This design was run with a modified .lib file in place of the original IHP SG13G2 PDK's. Gate delays, capacitances and power were changed (see the excerpt below), so these are not the results of the original IHP SG13G2. The PDK's .lef, .gds and wire RC files are unchanged.

### src/rtl/csr_alu_pkg.sv
// Shared Zicsr control codes and the read-only CSR address range.
// Also used by csr_alu when the CSR_ALU_ILLEGAL_CHECK_EN build option is defined.
package csr_alu_pkg;

    typedef enum logic [1:0] {
        CSR_PASS  = 2'b00,
        CSR_SET   = 2'b01,
        CSR_CLEAR = 2'b10,
        CSR_RSVD  = 2'b11
    } csr_ctrl_e;

    // CSR addresses 0xC00-0xFFF are read-only by the privileged architecture.
    localparam logic [1:0] CSR_RO_ADDR_PREFIX = 2'b11;

    function automatic logic csr_addr_is_ro(input logic [1:0] addr_hi);
        return addr_hi == CSR_RO_ADDR_PREFIX;
    endfunction

endpackage

### src/rtl/csr_alu_core.sv
// Combinational CSR read-modify-write result mux (CSRRW / CSRRS / CSRRC).
module csr_alu_core
    import csr_alu_pkg::*;
#(
    parameter int WIDTH = 32
) (
    input  logic [1:0]       ctrl_i,
    input  logic [WIDTH-1:0] op_a_i,
    input  logic [WIDTH-1:0] data_i,
    output logic [WIDTH-1:0] result_o
);

    csr_ctrl_e ctrl;
    assign ctrl = csr_ctrl_e'(ctrl_i);

    always_comb begin
        result_o = data_i;
        case (ctrl)
            CSR_PASS:  result_o = op_a_i;
            CSR_SET:   result_o = data_i | op_a_i;
            CSR_CLEAR: result_o = data_i & ~op_a_i;
            default:   result_o = data_i;
        endcase
    end

endmodule

### src/rtl/csr_alu.sv
// Zicsr execute-stage unit: result mux, write-enable/illegal decode and a one-stage output register.
// Build option: define CSR_ALU_ILLEGAL_CHECK_EN to flag and suppress writes to read-only CSRs.
module csr_alu
    import csr_alu_pkg::*;
#(
    parameter int WIDTH = 32
) (
    input  logic             clk_i,
    input  logic             reset_n_i,
    input  logic [1:0]       csr_control_i,
    input  logic [WIDTH-1:0] csr_op_a_i,
    input  logic [WIDTH-1:0] csr_data_i,
    input  logic             csr_valid_i,
    input  logic             csr_src_zero_i,
    input  logic [11:0]      csr_addr_i,
    output logic [WIDTH-1:0] csr_result_o,
    output logic             csr_we_o,
    output logic             csr_illegal_o,
    output logic [WIDTH-1:0] csr_result_q_o,
    output logic             csr_we_q_o
);

    logic             raw_we;
    logic [WIDTH-1:0] result_d, result_q;
    logic             we_d, we_q;

    csr_alu_core #(.WIDTH(WIDTH)) u_core (
        .ctrl_i   (csr_control_i),
        .op_a_i   (csr_op_a_i),
        .data_i   (csr_data_i),
        .result_o (csr_result_o)
    );

    // CSRRW always writes; CSRRS/CSRRC skip the write only when the source field is x0/zimm=0.
    always_comb begin
        raw_we = 1'b0;
        case (csr_ctrl_e'(csr_control_i))
            CSR_PASS:            raw_we = csr_valid_i;
            CSR_SET, CSR_CLEAR:  raw_we = csr_valid_i & ~csr_src_zero_i;
            default:             raw_we = 1'b0;
        endcase
    end

`ifdef CSR_ALU_ILLEGAL_CHECK_EN
    logic addr_unused;
    assign addr_unused   = ^csr_addr_i[9:0];
    assign csr_illegal_o = raw_we & csr_addr_is_ro(csr_addr_i[11:10]);
`else
    logic addr_unused;
    assign addr_unused   = ^csr_addr_i;
    assign csr_illegal_o = 1'b0;
`endif

    assign csr_we_o = raw_we & ~csr_illegal_o;

    assign result_d = csr_result_o;
    assign we_d     = csr_we_o;

    always_ff @(posedge clk_i or negedge reset_n_i) begin
        if (!reset_n_i) begin
            result_q <= '0;
            we_q     <= 1'b0;
        end else begin
            result_q <= result_d;
            we_q     <= we_d;
        end
    end

    assign csr_result_q_o = result_q;
    assign csr_we_q_o     = we_q;

endmodule

### config.mk
export PLATFORM = ihp-sg13g2
export DESIGN_NAME = csr_alu
export DESIGN_NICKNAME = d
export VERILOG_FILES = /design/src/rtl/csr_alu_pkg.sv /design/src/rtl/csr_alu_core.sv /design/src/rtl/csr_alu.sv
export SDC_FILE = /design/constraint.sdc
export NUM_CORES = 1
export LEC_CHECK = 0
export CAP_MARGIN = 20
export CELL_PAD_IN_SITES_DETAIL_PLACEMENT = 0
export CELL_PAD_IN_SITES_GLOBAL_PLACEMENT = 1
export CORE_MARGIN = 20
export CORE_UTILIZATION = 40
export DETAILED_ROUTE_END_ITERATION = 6
export DONT_BUFFER_PORTS = 1
export GPL_TIMING_DRIVEN = 1
export LIB_FILES = /design/modified/sg13g2_stdcell_typ_1p20V_25C.lib
export PLACE_DENSITY = 0.73
export SETUP_SLACK_MARGIN = 0.2
export SLEW_MARGIN = 0
export SYNTH_ARGS = -nofsm -noshare
export SYNTH_HDL_FRONTEND = slang
export SYNTH_HIERARCHICAL = 1
export SYNTH_SLANG_ARGS = --single-unit
### constraint.sdc
create_clock -name clk_i -period 0.8 [get_ports clk_i]
set_clock_uncertainty 0.15 [all_clocks]
set_input_delay 0.16 -clock clk_i [delete_from_list [all_inputs] [get_ports clk_i]]
set_output_delay 0.16 -clock clk_i [all_outputs]
set_load 0.05 [all_outputs]
### ihp-sg13g2_excerpts/config.mk
# From ihp-sg13g2/config.mk (excerpt)
# A value set with ?= is a default, which the design's own settings replace.
export DONT_USE_CELLS += \
sg13g2_lgcp_1 \
sg13g2_sighold \
sg13g2_slgcp_1 \
sg13g2_dfrbp_2
export IO_PLACER_V ?= Metal2
export IO_PLACER_H ?= Metal3
export MIN_ROUTING_LAYER    ?= Metal2
export MAX_ROUTING_LAYER    ?= Metal5
### ihp-sg13g2_excerpts/tech.lef
# From ihp-sg13g2/lef/sg13g2_tech.lef (excerpt)
LAYER Metal2
  TYPE ROUTING ;
  DIRECTION VERTICAL ;
  PITCH 0.48 ;
  WIDTH 0.20 ;
END Metal2
LAYER Metal3
  TYPE ROUTING ;
  DIRECTION HORIZONTAL ;
  PITCH 0.42 ;
  WIDTH 0.20 ;
END Metal3
LAYER Metal4
  TYPE ROUTING ;
  DIRECTION VERTICAL ;
  PITCH 0.48 ;
  WIDTH 0.20 ;
END Metal4
LAYER Metal5
  TYPE ROUTING ;
  DIRECTION HORIZONTAL ;
  PITCH 0.42 ;
  WIDTH 0.20 ;
END Metal5
# From ihp-sg13g2/lef/sg13g2_stdcell.lef (excerpt)
SITE CoreSite
  CLASS CORE ;
  SIZE 0.48 BY 3.78 ;
END CoreSite
### ihp-sg13g2_excerpts/setRC.tcl
# From ihp-sg13g2/setRC.tcl (excerpt)
# kohm/um and pF/um, for estimates until the routed wires are extracted.
set_layer_rc -layer Metal2 -resistance 2.53519E-03 -capacitance 1.69121E-04
set_layer_rc -layer Metal3 -resistance 1.54329E-03 -capacitance 1.82832E-04
set_layer_rc -layer Metal4 -resistance 6.31424E-04 -capacitance 1.66454E-04
set_layer_rc -layer Metal5 -resistance 6.84051E-04 -capacitance 8.57431E-05
set_wire_rc -signal -resistance 2.07259E-03 -capacitance 1.73072E-04
set_wire_rc -clock -resistance 2.48603E-03 -capacitance 1.44812E-04
### ihp-sg13g2_excerpts/modified/cells.lib
/* modified .lib (not the original values) */
/* Excerpt of the modified library that the flow read. Cells: for some kinds of gate, the type with
   the most total area after synthesis of run 1. Some cells of the worst setup path after synthesis
   of run 1 are included. Delay tables are given for some arcs of that path, cut to the rows and
   columns near its slews and loads. Further tables are examples, with their first few index points
   only. Other cells, attributes and tables are omitted. */
/* /design/modified/sg13g2_stdcell_typ_1p20V_25C.lib (modified) */
library (sg13g2_stdcell_typ_1p20V_25C) {
  delay_model : table_lookup;
  capacitive_load_unit (1,pf);
  leakage_power_unit : "1pW";
  time_unit : "1ns";
  voltage_unit : "1V";
  nom_voltage : 1.2;
  power_lut_template (POWER_7x7ds1) {
    variable_1 : input_transition_time;
    variable_2 : total_output_net_capacitance;
  }
  lu_table_template (TIMING_DELAY_7x7ds1) {
    variable_1 : input_net_transition;
    variable_2 : total_output_net_capacitance;
  }
  power_lut_template (passive_POWER_7x1ds1) {
    variable_1 : input_transition_time;
  }
  cell (sg13g2_a21oi_2) {
    area : 14.5152;
    cell_leakage_power : 144.236;
    pin (Y) {
      direction : "output";
      function : "!((A1*A2)+B1)";
      max_capacitance : 0.6;
      timing () {
        related_pin : "A1";
        timing_sense : negative_unate;
        timing_type : combinational;
        cell_rise (TIMING_DELAY_7x7ds1) {
          index_1 ("0.0186, 0.0966");
          index_2 ("0.001, 0.0468");
          values ( \
            "0.0418354, 0.17495", \
            "0.0659519, 0.206675" \
          );
        }
      }
    }
    pin (A1) {
      direction : "input";
      capacitance : 0.00558052;
      rise_capacitance : 0.00552779;
      fall_capacitance : 0.00563324;
    }
    pin (A2) {
      direction : "input";
      capacitance : 0.00583707;
      rise_capacitance : 0.00592451;
      fall_capacitance : 0.00574963;
    }
    pin (B1) {
      direction : "input";
      capacitance : 0.00541451;
      rise_capacitance : 0.00555038;
      fall_capacitance : 0.00527862;
    }
  }
  cell (sg13g2_buf_16) {
    area : 45.36;
    cell_leakage_power : 734.257;
    pin (X) {
      direction : "output";
      function : "A";
      max_capacitance : 4.8;
      timing () {
        related_pin : "A";
        timing_sense : positive_unate;
        timing_type : combinational;
        cell_rise (TIMING_DELAY_7x7ds1) {
          index_1 ("0.0186, 0.0966");
          index_2 ("0.001, 0.3744, 0.624");
          values ( \
            "0.0447757, 0.103954, 0.139202", \
            "0.074888, 0.135021, 0.170195" \
          );
        }
      }
      internal_power () {
        related_pin : "A";
        rise_power (POWER_7x7ds1) {
          index_1 ("0.0186, 0.0966, 0.174");
          index_2 ("0.001, 0.3744, 0.624");
          values ( \
            "0.0754449, 0.0839577, 0.0845251", \
            "0.0742586, 0.0801672, 0.0821281", \
            "0.0754671, 0.0788723, 0.0794592" \
          );
        }
      }
    }
    pin (A) {
      direction : "input";
      capacitance : 0.0228469;
      rise_capacitance : 0.02323;
      fall_capacitance : 0.0224638;
    }
  }
  cell (sg13g2_dfrbpq_1) {
    area : 48.9888;
    cell_leakage_power : 275.679;
    pin (Q) {
      direction : "output";
      function : "IQ";
      max_capacitance : 0.3;
      timing () {
        related_pin : "CLK";
        timing_sense : non_unate;
        timing_type : rising_edge;
        cell_rise (TIMING_DELAY_7x7ds1) {
          index_1 ("0.0186, 0.0966, 0.174");
          index_2 ("0.001, 0.0234");
          values ( \
            "0.146933, 0.208263", \
            "0.18225, 0.24412", \
            "0.206379, 0.268135" \
          );
        }
      }
    }
    pin (CLK) {
      direction : "input";
      capacitance : 0.00285277;
      rise_capacitance : 0.00305843;
      fall_capacitance : 0.00261283;
      internal_power () {
        rise_power (passive_POWER_7x1ds1) {
          index_1 ("0.0186, 0.0966");
          values ( \
            "0.0124829, 0.0120464" \
          );
        }
      }
    }
    pin (D) {
      direction : "input";
      capacitance : 0.00146221;
      rise_capacitance : 0.00145182;
      fall_capacitance : 0.00147261;
    }
    pin (RESET_B) {
      direction : "input";
      capacitance : 0.00523926;
      rise_capacitance : 0.00524949;
      fall_capacitance : 0.00523073;
    }
    ff (IQ,IQN) {
      clear : "RESET_B'";
      clocked_on : "CLK";
      next_state : "D";
    }
  }
  cell (sg13g2_inv_1) {
    area : 5.4432;
    cell_leakage_power : 39.692;
    pin (Y) {
      direction : "output";
      function : "!(A)";
      max_capacitance : 0.3;
      timing () {
        related_pin : "A";
        timing_sense : negative_unate;
        timing_type : combinational;
        cell_rise (TIMING_DELAY_7x7ds1) {
          index_1 ("0.0186, 0.0966");
          index_2 ("0.001, 0.0234, 0.039");
          values ( \
            "0.0150122, 0.0619747, 0.09354", \
            "0.0290784, 0.0929867, 0.12581" \
          );
        }
      }
    }
    pin (A) {
      direction : "input";
      capacitance : 0.00338359;
      rise_capacitance : 0.00344466;
      fall_capacitance : 0.00332254;
    }
  }
  cell (sg13g2_nand2b_1) {
    area : 9.072;
    pin (Y) {
      direction : "output";
      function : "!(!A_N*B)";
      max_capacitance : 0.3;
      timing () {
        related_pin : "A_N";
        timing_sense : positive_unate;
        timing_type : combinational;
        cell_rise (TIMING_DELAY_7x7ds1) {
          index_1 ("0.0186, 0.0966");
          index_2 ("0.001, 0.0234");
          values ( \
            "0.0458391, 0.103455", \
            "0.0751882, 0.133307" \
          );
        }
      }
    }
    pin (A_N) {
      direction : "input";
      capacitance : 0.0031839;
      rise_capacitance : 0.00322638;
      fall_capacitance : 0.00314141;
    }
    pin (B) {
      direction : "input";
      capacitance : 0.00429603;
      rise_capacitance : 0.00446407;
      fall_capacitance : 0.004128;
    }
  }
  cell (sg13g2_nand3_1) {
    area : 9.072;
    pin (Y) {
      direction : "output";
      function : "!(A*B*C)";
      max_capacitance : 0.3;
      timing () {
        related_pin : "B";
        timing_sense : negative_unate;
        timing_type : combinational;
        cell_fall (TIMING_DELAY_7x7ds1) {
          index_1 ("0.0186, 0.0966");
          index_2 ("0.039, 0.0648, 0.108");
          values ( \
            "0.247847, 0.38316, 0.609323", \
            "0.278551, 0.414023, 0.640636" \
          );
        }
      }
    }
    pin (A) {
      direction : "input";
      capacitance : 0.00408927;
      rise_capacitance : 0.00414035;
      fall_capacitance : 0.0040382;
    }
    pin (B) {
      direction : "input";
      capacitance : 0.00427348;
      rise_capacitance : 0.00442317;
      fall_capacitance : 0.00412378;
    }
    pin (C) {
      direction : "input";
      capacitance : 0.00423042;
      rise_capacitance : 0.00440236;
      fall_capacitance : 0.00405849;
    }
  }
  cell (sg13g2_nand3b_1) {
    area : 12.7008;
    cell_leakage_power : 63.2263;
    pin (Y) {
      direction : "output";
      function : "!(!A_N*B*C)";
      max_capacitance : 0.3;
      internal_power () {
        related_pin : "C";
        rise_power (POWER_7x7ds1) {
          index_1 ("0.0186, 0.0966, 0.174");
          index_2 ("0.001, 0.0234, 0.039");
          values ( \
            "0.00271689, 0.0027358, 0.00269621", \
            "0.00248977, 0.00262043, 0.00260145", \
            "0.00256284, 0.00255489, 0.00258983" \
          );
        }
      }
    }
    pin (A_N) {
      direction : "input";
      capacitance : 0.00315604;
      rise_capacitance : 0.00319858;
      fall_capacitance : 0.00311348;
    }
    pin (B) {
      direction : "input";
      capacitance : 0.00422179;
      rise_capacitance : 0.00437188;
      fall_capacitance : 0.00407168;
    }
    pin (C) {
      direction : "input";
      capacitance : 0.00424557;
      rise_capacitance : 0.00441783;
      fall_capacitance : 0.00407331;
    }
  }
  cell (sg13g2_or2_1) {
    area : 9.072;
    cell_leakage_power : 62.0433;
    pin (X) {
      direction : "output";
      function : "(A+B)";
      max_capacitance : 0.3;
      timing () {
        related_pin : "A";
        timing_sense : positive_unate;
        timing_type : combinational;
        cell_rise (TIMING_DELAY_7x7ds1) {
          index_1 ("0.0186, 0.0966");
          index_2 ("0.001, 0.0234");
          values ( \
            "0.071022, 0.15415", \
            "0.117848, 0.201635" \
          );
        }
      }
    }
    pin (A) {
      direction : "input";
      capacitance : 0.00325875;
      rise_capacitance : 0.00324628;
      fall_capacitance : 0.00327121;
    }
    pin (B) {
      direction : "input";
      capacitance : 0.0030322;
      rise_capacitance : 0.00310063;
      fall_capacitance : 0.00296376;
    }
  }
  cell (sg13g2_tielo) {
    area : 7.2576;
    cell_leakage_power : 20.8253;
    pin (L_LO) {
      direction : "output";
      function : "0";
    }
  }
}
# results with the modified .lib
Cells and area after synthesis of run 1, for the excerpt's cell types
Cells by type: dfrbpq_1 (number 33, area 1616.6 um^2); nand3b_1 (number 32, area 406.4 um^2); nand2b_1 (number 32, area 290.3 um^2); nand3_1 (number 32, area 290.3 um^2); buf_16 (number 4, area 181.4 um^2); a21oi_2 (number 1, area 14.5 um^2); or2_1 (number 1, area 9.1 um^2); tielo (number 1, area 7.3 um^2); inv_1 (number 1, area 5.4 um^2); other types (5) (number 41, area 390.1 um^2); total (number 178, area 3211.5 um^2).

Cell delays on the worst setup path before layout of run 1
Ideal clock, no wire load.

Kind: input port to flip-flop. Input arrival: 0.1600 ns.

Arcs: buf_16 (arc A->X, edges rise->rise, input transition 0.0000 ns, fanout 10, load capacitance 0.1176 pF, cell delay 0.0560 ns, arrival at the output 0.2160 ns); buf_16 (arc A->X, edges rise->rise, input transition 0.0337 ns, fanout 10, load capacitance 0.0346 pF, cell delay 0.0560 ns, arrival at the output 0.2720 ns); nand2b_1 (arc A_N->Y, edges rise->rise, input transition 0.0186 ns, fanout 1, load capacitance 0.0044 pF, cell delay 0.0546 ns, arrival at the output 0.3266 ns); nand3_1 (arc B->Y, edges rise->fall, input transition 0.0269 ns, fanout 2, load capacitance 0.0515 pF, cell delay 0.3165 ns, arrival at the output 0.6432 ns).

Arrival: 0.6432 ns. Required time: 0.4172 ns. Path slack: -0.2259 ns.

# results with the modified .lib
==> results of run 1 <==
-- worst paths after layout --
kind,startpoint,endpoint,slack (ns),depth (start not counted)
worst max-delay path,csr_control_i[1],csr_we_o,0.004,3
worst min-delay path,reset_n_i,csr_result_q_o[8]$_DFF_PN0_,-0.08,0
max in group asynchronous,reset_n_i,csr_result_q_o[30]$_DFF_PN0_,0.56,0
min in group clk_i,csr_valid_i,csr_we_q_o$_DFF_PN0_,-0.07,2
-- synth_stat cells (all sizes together) --
| cell | number | area, um2 |
|---|---|---|
| tielo | 1 | 7.26 |
| dfrbpq | 33 | 1620 |
| nand3 | 32 | 290 |
| a21oi | 1 | 14.5 |
| nand3b | 32 | 406 |
| buf | 12 | 327 |
| nand2b | 32 | 290 |
| a21o | 1 | 12.7 |
| or2 | 1 | 9.07 |
| nand2 | 32 | 232 |
| inv | 1 | 5.44 |
-- per-stage QoR --
step                      cell area (um2)  hold WS (ns)  utilization  TNS [ns]  power (mW)
after floorplan                      3290         0.101            -    -12.02        3.48
after global placement               3370         0.104        0.454         0        3.58
after detailed placement             3370         0.113        0.454   -0.0138        3.59
after CTS                            3650       -0.0859        0.492   -0.0169        4.63
after global routing                 3690       -0.0904        0.497    -0.229        4.76
final                                3690       -0.0832        0.497         0        4.61
-- cells by family after synthesis --
group	Yosys count	synth area share
AOI/OAI and AO/OA	2	0.00847
and+or+nand+nor	129	0.382
other	1	0.00226
DFF	33	0.503
buffers and inverters	13	0.103
-- routing by layer --
layer   global-route usage  wire length [um]  vias to the layer above
Metal5                   0                 0                        -
Metal4                   0               119                        0
Metal2               0.173              4410                      638
Metal1                   -                 -                      707
Metal3               0.103              3600                       32
-- area by class of cell --
class | count | area, um2
tie | 1 | 7.26
clock buffer | 16 | 181
fill | 425 | 3740
timing repair buffer | 43 | 561
sequential | 33 | 1680
multi-input combinational | 131 | 1260
inverter | 1 | 5.44
-- power by group through the flow --
stage               combinational [mW]  sequential (mW)  clock (mW)
floorplan                        0.550             2.93           0
global placement                 0.622             2.96           0
detailed placement               0.633             2.96           0
CTS                              0.642             3.00       0.995
global route                     0.682             3.00        1.08
finish                           0.652             2.99       0.962
-- registers in the layout, summed over array words and instances, names as in the netlist --
name,flops
csr_we_q_o,1
csr_result_q_o,32
-- critical path: cells and delay by family --
| family | cells | cell delay, ns |
|---|---|---|
| buffers and inverters | 1 | 0.09 |
| and+or+nand+nor | 1 | 0.13 |
| AOI/OAI and AO/OA | 1 | 0.10 |
-- timing repair --
action | in CTS | in global routing
pin swaps | 8 | 6
endpoints found under the hold margin | 61 | 58
setup buffers | 5 | 5
setup endpoints to repair | 66 | 66
gates resized for setup | 33 | 0
==> flow_metrics.py, run 1 <==
metrics = {
    "timing": {
        "fmax_mhz": 1260,
        "setup_slack_ns": 0.00351,
        "rsz0062_at_grt": "yes",
        "maxSlewHeadroom": 0.952,
        "fin_crit_ns": 0.796,
        "tightestPinTransition_ns": 0.119,
        "drv_fanout": 0,
        "setup_violations": 0,
        "finalHoldViolCount": 58,
        "hold_ws_ns": -0.0832,
        "post-route-period-util": 0.996,
        "drv_slew": 0,
    },
    "die": {
        "die_width_um": 130,
        "start_util": 0.433,
        "dieArea_um2": 16800,
        "tap_cells": 0,
        "rows": 22,
        "fp.dieH_um": 130,
        "io_pins": 149,
        "fp.coreArea_um2": 7420,
    },
    "power": {
        "internal-power_mw": 3.51,
        "power_density_nw_per_um2": 1250,
        "ir_drop_uv": 16300,
        "p_switching_mw": 1.10,
        "comb_power_share": 0.141,
        "swShare": 0.239,
        "leakage_nw": 102,
        "pwr-share-clk": 0.209,
        "seqPwrFrac": 0.650,
    },
    "final_layout": {
        "finalNonFillerCells": 225,
        "antenna_cells": 0,
        "drive_gt1_frac": 0.338,
        "syn2layout_area_growth_pct": 14.8,
        "final_common_cell": "buf_4",
        "final_cell_mix": "buf_4, dfrbpq_2",
        "nets": 302,
    },
    "place": {
        "gp_congestion": 0.609,
        "post-dp-hpwl_mm": 6.41,
        "numPortBuffers": 0,
        "placed_cells": 199,
        "dp_slack_ns": -0.0104,
    },
    "setup_path": {
        "start_kind": "input pin",
        "path_cells": "or2_1 -> a21oi_2 -> buf_8",
        "cp-end-kind": "output pin",
        "critPathMaxFanout": 66,
        "cp.required_ns": 0.49,
        "cpPeakStageDelay_ns": 0.13,
        "crit_path_top_delay_cell": "or2_1",
        "worst-setup-path-type": "input pin to output pin",
        "cp.arrival_ns": 0.49,
    },
    "logic_synthesis": {
        "ys_ff_latch": 33,
        "synth_area_per_cell_um2": 18.0,
        "syn-num-nets": 260,
        "yosysSeqAreaShare": 0.503,
        "netlist-cell-type-count": 14,
        "netlist_area_um2": 3210,
        "synthesis.instances": 178,
        "yosysWarnings": 4,
    },
    "clock_network": {
        "root_buffer": "buf_4",
        "cts_max_level": 3,
        "cts_tree": "done",
        "cts_buffers": 9,
        "clockBufferDepth": 2,
        "path_clk_slew_ns": 0.03,
        "clock_sinks": 33,
    },
    "routing": {
        "drt_pre_antenna_iters": 4,
        "dr_total_vias": 1377,
        "postRouteAntennaNets": 0,
        "drt_iter0_drc": 81,
        "drt-total-wl_mm": 8.13,
        "wl_per_cell_um": 36.1,
        "viasPerCell": 6.12,
        "drc": 0,
    },
    "global_routing": {
        "grt_usage": 0.0670,
        "grt_pass1_wl_mm": 11.8,
        "grt_start_max_net_pins": 67,
        "grt-ovfl-total": 0,
        "grt_pass1_vias": 1365,
        "antenna_found_initial": 0,
    },
    "job": {
        "maxCapViolations": 0,
    },
    "status": {
        "outcome": "complete, but fails checks",
        "violations": "hold timing",
    },
    "hold_path": {
        "hold_path.class": "input pin to asynchronous set/reset pin",
    },
}
(Power assumes the default switching activity.)
==> inputs of run 2 (changes only) <==
==> constraint.sdc (replaced) <==
create_clock -name clk_i -period 0.8 [get_ports clk_i]
set_clock_uncertainty 0.15 [all_clocks]
set_input_delay 0.2 -clock clk_i [delete_from_list [all_inputs] [get_ports clk_i]]
set_output_delay 0.2 -clock clk_i [all_outputs]
set_load 0.05 [all_outputs]
# results with the modified .lib
==> flow_metrics.py, run 2 (synthesis gave the netlist of run 1 again) <==
metrics = {
    "status": {
        "outcome": "complete, but fails checks",
        "violations": "hold timing, setup timing",
    },
    "timing": {
        "tightestPinTransition_ns": 0.122,
        "drv_slew": 0,
        "post-route-period-util": 1.07,
        "setup_slack_ns": -0.0528,
        "fmax_mhz": 1170,
        "setup_violations": 28,
        "drv_fanout": 0,
        "finalHoldViolCount": 33,
        "fin_crit_ns": 0.853,
        "hold_ws_ns": -0.0360,
        "rsz0062_at_grt": "yes",
        "maxSlewHeadroom": 0.951,
    },
    "power": {
        "power_density_nw_per_um2": 1240,
        "p_switching_mw": 1.10,
        "swShare": 0.238,
        "finalPower_mw": 4.61,
        "seqPwrFrac": 0.649,
        "leakage_nw": 100,
        "internal-power_mw": 3.51,
        "comb_power_share": 0.143,
        "pwr-share-clk": 0.207,
        "ir_drop_uv": 7580,
    },
    "routing": {
        "viasPerCell": 5.92,
        "drt-total-wl_mm": 8.35,
        "postRouteAntennaNets": 0,
        "wl_metal4_um": 60,
        "dr_wl_metal3_mm": 3.48,
        "wl_metal2_mm": 4.81,
        "route.top_layer_used": "Metal4",
        "drc": 0,
        "drt_iter0_drc": 75,
        "drt_pre_antenna_iters": 4,
        "wl_per_cell_um": 36.5,
        "dr_total_vias": 1355,
    },
    "global_routing": {
        "grt_usage": 0.0674,
        "grt-ovfl-total": 0,
        "grt_start_max_net_pins": 67,
        "grt_pass1_wl_mm": 11.9,
        "antenna_found_initial": 0,
        "grt_pass1_vias": 1364,
    },
    "die": {
        "tap_cells": 0,
        "fp.dieH_um": 130,
        "start_util": 0.433,
        "die_width_um": 130,
        "fp.coreArea_um2": 7420,
        "rows": 22,
        "io_pins": 149,
        "dieArea_um2": 16800,
    },
    "setup_path": {
        "crit_family": "simple AND/OR/NAND/NOR gates",
        "critPathMaxFanout": 2,
        "crit_cells": 3,
        "path_cells": "or2_1 -> a21oi_2 -> buf_8",
        "cp-end-kind": "output pin",
        "start_kind": "input pin",
        "cp.arrival_ns": 0.50,
        "worst-setup-path-type": "input pin to output pin",
        "cpPeakStageDelay_ns": 0.13,
        "crit_path_top_delay_cell": "or2_1",
        "worst-path-buf-inv": 1,
        "cp.required_ns": 0.45,
    },
    "clock_network": {
        "path_clk_slew_ns": 0.03,
        "clockBufferDepth": 2,
        "cts_max_level": 3,
        "clock_sinks": 33,
        "root_buffer": "buf_4",
        "cts_tree": "done",
        "cts_buffers": 9,
    },
    "final_layout": {
        "finalNonFillerCells": 229,
        "n_fill_cell": 430,
        "drive_gt1_frac": 0.332,
        "nets": 306,
        "largest_register_ffs": 32,
        "final_cell_mix": "buf_4, dfrbpq_2",
        "final_common_cell": "buf_4",
        "syn2layout_area_growth_pct": 15.7,
        "antenna_cells": 0,
        "final_util": 0.500,
    },
    "place": {
        "numPortBuffers": 0,
        "post-dp-hpwl_mm": 6.80,
        "gp_congestion": 0.600,
        "dp_slack_ns": -0.0693,
        "placed_cells": 204,
    },
    "hold_path": {
        "hold_path.class": "input pin to asynchronous set/reset pin",
    },
    "job": {
        "maxCapViolations": 0,
    },
}
-- run 2: changes by cell type in the layout (fill, tap and decap cells not counted), sizes merged --
cell | before | now
buf | 59 | 63
-- run 2: what timing repair did --
action / 4_1_cts / 5_1_grt
gates resized for setup: 8 / 0
endpoints found under the hold margin: 33 / 33
pin swaps: 13 / 6
endpoints found under the setup margin: 66 / 68
gates cloned: 0 / 0
setup buffers: 6 / 3
-- run 2: per-stage QoR --
| step | setup TNS (ns) | cell area, um2 |
|---|---|---|
| final | -0.435 | 3720 |
| after global routing | -2.60 | 3720 |
| after CTS | -1.35 | 3690 |
| after detailed placement | -1.41 | 3450 |
| after global placement | -0.924 | 3450 |
| after floorplan | -15.97 | 3330 |
-- run 2: power by group through the flow --
stage	Clock [mW]	Combinational, mW	Sequential [mW]
floorplan	0	0.550	2.97
global placement	0	0.631	3.00
detailed placement	0	0.647	3.00
CTS	0.985	0.659	3.00
global route	1.06	0.692	3.00
finish	0.956	0.660	2.99
-- run 2: routing by layer --
layer | up-vias | GRT usage
Metal2 | 618 | 0.181
Metal4 | 0 | 0
Metal1 | 719 | -
Metal5 | - | 0
Metal3 | 18 | 0.0992
-- run 2: layout make-up --
cell class | count | area (um2) | area share
multi-input cells | 131 | 1260 | 0.338
inverters | 1 | 5.44 | 0.00146
repair buffers | 47 | 590 | 0.159
tie cells | 1 | 7.26 | 0.00195
flip-flops and latches | 33 | 1680 | 0.451
clock buffers | 16 | 181 | 0.0488
-- run 2: worst max-delay path by stage --
stage	from	to	slack, ns
finish	csr_src_zero_i	csr_we_o	-0.05
global route	csr_control_i[1]	csr_result_o[16]	-0.13
CTS	csr_control_i[1]	csr_we_o	-0.07
detailed placement	csr_control_i[1]	csr_we_o	-0.07
global placement	csr_control_i[1]	csr_we_o	-0.07
floorplan	csr_control_i[1]	csr_result_q_o[23]$_DFF_PN0_	-0.27
==> inputs of run 3 (changes only) <==
--- a/config.mk
+++ b/config.mk
@@ -5,17 +5,16 @@
 export SDC_FILE = /design/constraint.sdc
 export NUM_CORES = 1
 export LEC_CHECK = 0
+export BUFFER_PORTS_ARGS = -buffer_cell sg13g2_buf_1
 export CAP_MARGIN = 20
 export CELL_PAD_IN_SITES_DETAIL_PLACEMENT = 0
 export CELL_PAD_IN_SITES_GLOBAL_PLACEMENT = 1
 export CORE_MARGIN = 20
-export CORE_UTILIZATION = 40
+export CORE_UTILIZATION = 28
 export DETAILED_ROUTE_END_ITERATION = 6
-export DONT_BUFFER_PORTS = 1
 export GPL_TIMING_DRIVEN = 1
 export LIB_FILES = /design/modified/sg13g2_stdcell_typ_1p20V_25C.lib
-export PLACE_DENSITY = 0.73
-export SETUP_SLACK_MARGIN = 0.2
+export PLACE_DENSITY = 0.75
 export SLEW_MARGIN = 0
 export SYNTH_ARGS = -nofsm -noshare
 export SYNTH_HDL_FRONTEND = slang
# results with the modified .lib
==> flow_metrics.py, run 3 (synthesis gave the netlist of run 1 again) <==
metrics = {
    "timing": {
        "maxSlewHeadroom": 0.942,
        "fmax_mhz": 971,
        "setup_slack_ns": -0.230,
        "post-route-period-util": 1.29,
        "tightestPinTransition_ns": 0.147,
        "drv_fanout": 0,
        "drv_slew": 0,
        "finalHoldViolCount": 0,
        "rsz0062_at_grt": "yes",
        "fin_tns_setup_ns": -6.85,
        "fin_crit_ns": 1.03,
        "setup_violations": 34,
    },
    "routing": {
        "drt_iter0_drc": 78,
        "drt-total-wl_mm": 9.86,
        "wl_per_cell_um": 27.8,
        "postRouteAntennaNets": 0,
        "viasPerCell": 4.98,
        "dr_total_vias": 1769,
        "drc": 0,
        "drt_pre_antenna_iters": 4,
    },
    "final_layout": {
        "antenna_cells": 0,
        "final_cell_mix": "buf_1, buf_8, dfrbpq_2",
        "design_area_um2": 6040,
        "finalNonFillerCells": 355,
        "nets": 432,
        "drive_gt1_frac": 0.389,
        "largest_register_ffs": 32,
        "final_common_cell": "buf_1",
        "syn2layout_area_growth_pct": 88.0,
        "n_fill_cell": 578,
    },
    "clock_network": {
        "cts_buffers": 9,
        "root_buffer": "buf_4",
        "cts_tree": "done",
        "cts_max_level": 3,
        "clock_sinks": 33,
        "clockBufferDepth": 2,
        "path_clk_slew_ns": 0.03,
    },
    "global_routing": {
        "grt-ovfl-total": 0,
        "grt_usage": 0.0630,
        "antenna_found_initial": 0,
        "grt_pass1_vias": 1897,
        "grt_pass1_wl_mm": 14.4,
        "grt_start_max_net_pins": 9,
    },
    "die": {
        "tap_cells": 0,
        "start_util": 0.295,
        "rows": 27,
        "io_pins": 149,
        "fp.dieH_um": 147,
        "dieArea_um2": 21600,
        "die_width_um": 147,
        "fp.coreArea_um2": 10900,
    },
    "place": {
        "dp_slack_ns": -0.330,
        "gp_congestion": 0.572,
        "numPortBuffers": 135,
        "post-dp-hpwl_mm": 8.00,
        "place_area_um2": 4820,
        "placed_cells": 330,
    },
    "setup_path": {
        "cp-end-kind": "output pin",
        "cpPeakStageDelay_ns": 0.14,
        "critPathMaxFanout": 8,
        "crit_family": "buffers and inverters",
        "cp.arrival_ns": 0.68,
        "cpMostUsedCell": "buf_16",
        "cp.required_ns": 0.45,
        "path_cells": "buf_16 -> buf_16 -> buf_16 -> nand2b_1 -> nand3_1 -> buf_8",
        "worst-path-buf-inv": 4,
        "start_kind": "input pin",
        "worst-setup-path-type": "input pin to output pin",
        "crit_cells": 6,
        "crit_path_top_delay_cell": "nand3_1",
    },
    "power": {
        "power_density_nw_per_um2": 914,
        "ir_drop_uv": 16500,
        "leakage_nw": 155,
    },
    "hold_path": {
        "hold_path_depth": 3,
        "hold_path.class": "input pin to flop",
    },
    "job": {
        "maxCapViolations": 0,
    },
    "status": {
        "outcome": "complete, but fails checks",
        "violations": "setup timing",
    },
}
-- run 3: cell types whose count changed in the layout (fill, tap and decap cells not counted) --
cell	previous run	this run
buf_4	41	12
buf_8	1	81
buf_1	21	85
buf_2	0	3
buf_16	0	8
-- run 3: timing repair --
action | 4_1_cts | 5_1_grt
pin swaps | 12 | 14
setup buffers | 9 | 6
cloned | 0 | 0
gates resized for setup | 153 | 12
hold endpoints to repair | 1 | 1
setup endpoints to repair | 66 | 67
-- run 3: worst paths after layout --
path                                  start                          end  slack, ns
min in group asynchronous         reset_n_i         csr_we_q_o$_DFF_PN0_       0.14
hold / removal                  csr_valid_i         csr_we_q_o$_DFF_PN0_      0.007
max in group asynchronous         reset_n_i  csr_result_q_o[2]$_DFF_PN0_       0.26
setup / recovery           csr_control_i[1]             csr_result_o[28]      -0.23
-- run 3: report_power, final --
part | internal, mW | total (mW) | switching [mW]
clock | 0.527 | 0.999 | 0.472
combinational | 0.879 | 1.75 | 0.868
sequential | 2.70 | 2.77 | 0.0686
-- run 3: metal layers --
layer | GRT usage | vias to the layer above | wire length (um)
Metal3 | 0.106 | 21 | 4560
Metal1 | - | 979 | -
Metal2 | 0.151 | 769 | 5170
Metal4 | 0 | 0 | 128
Metal5 | 0 | - | 0
-- run 3: layout make-up --
class	count	area, um2	area share
repair buffers	173	2910	0.482
flip-flops and latches	33	1680	0.278
multi-input cells	131	1260	0.208
clock buffers	16	181	0.0301
tie cells	1	7.26	0.00120
inverters	1	5.44	0.000902
-- run 3: stage by stage --
step / hold WS [ns] / total power, mW / util
global route: -0.00339 / 5.70 / 0.555
CTS: -0.00316 / 5.51 / 0.544
global placement: 0.195 / 4.08 / 0.443
floorplan: 0.141 / 3.48 / -
finish: 0.00684 / 5.52 / 0.555
detailed placement: 0.203 / 4.09 / 0.443
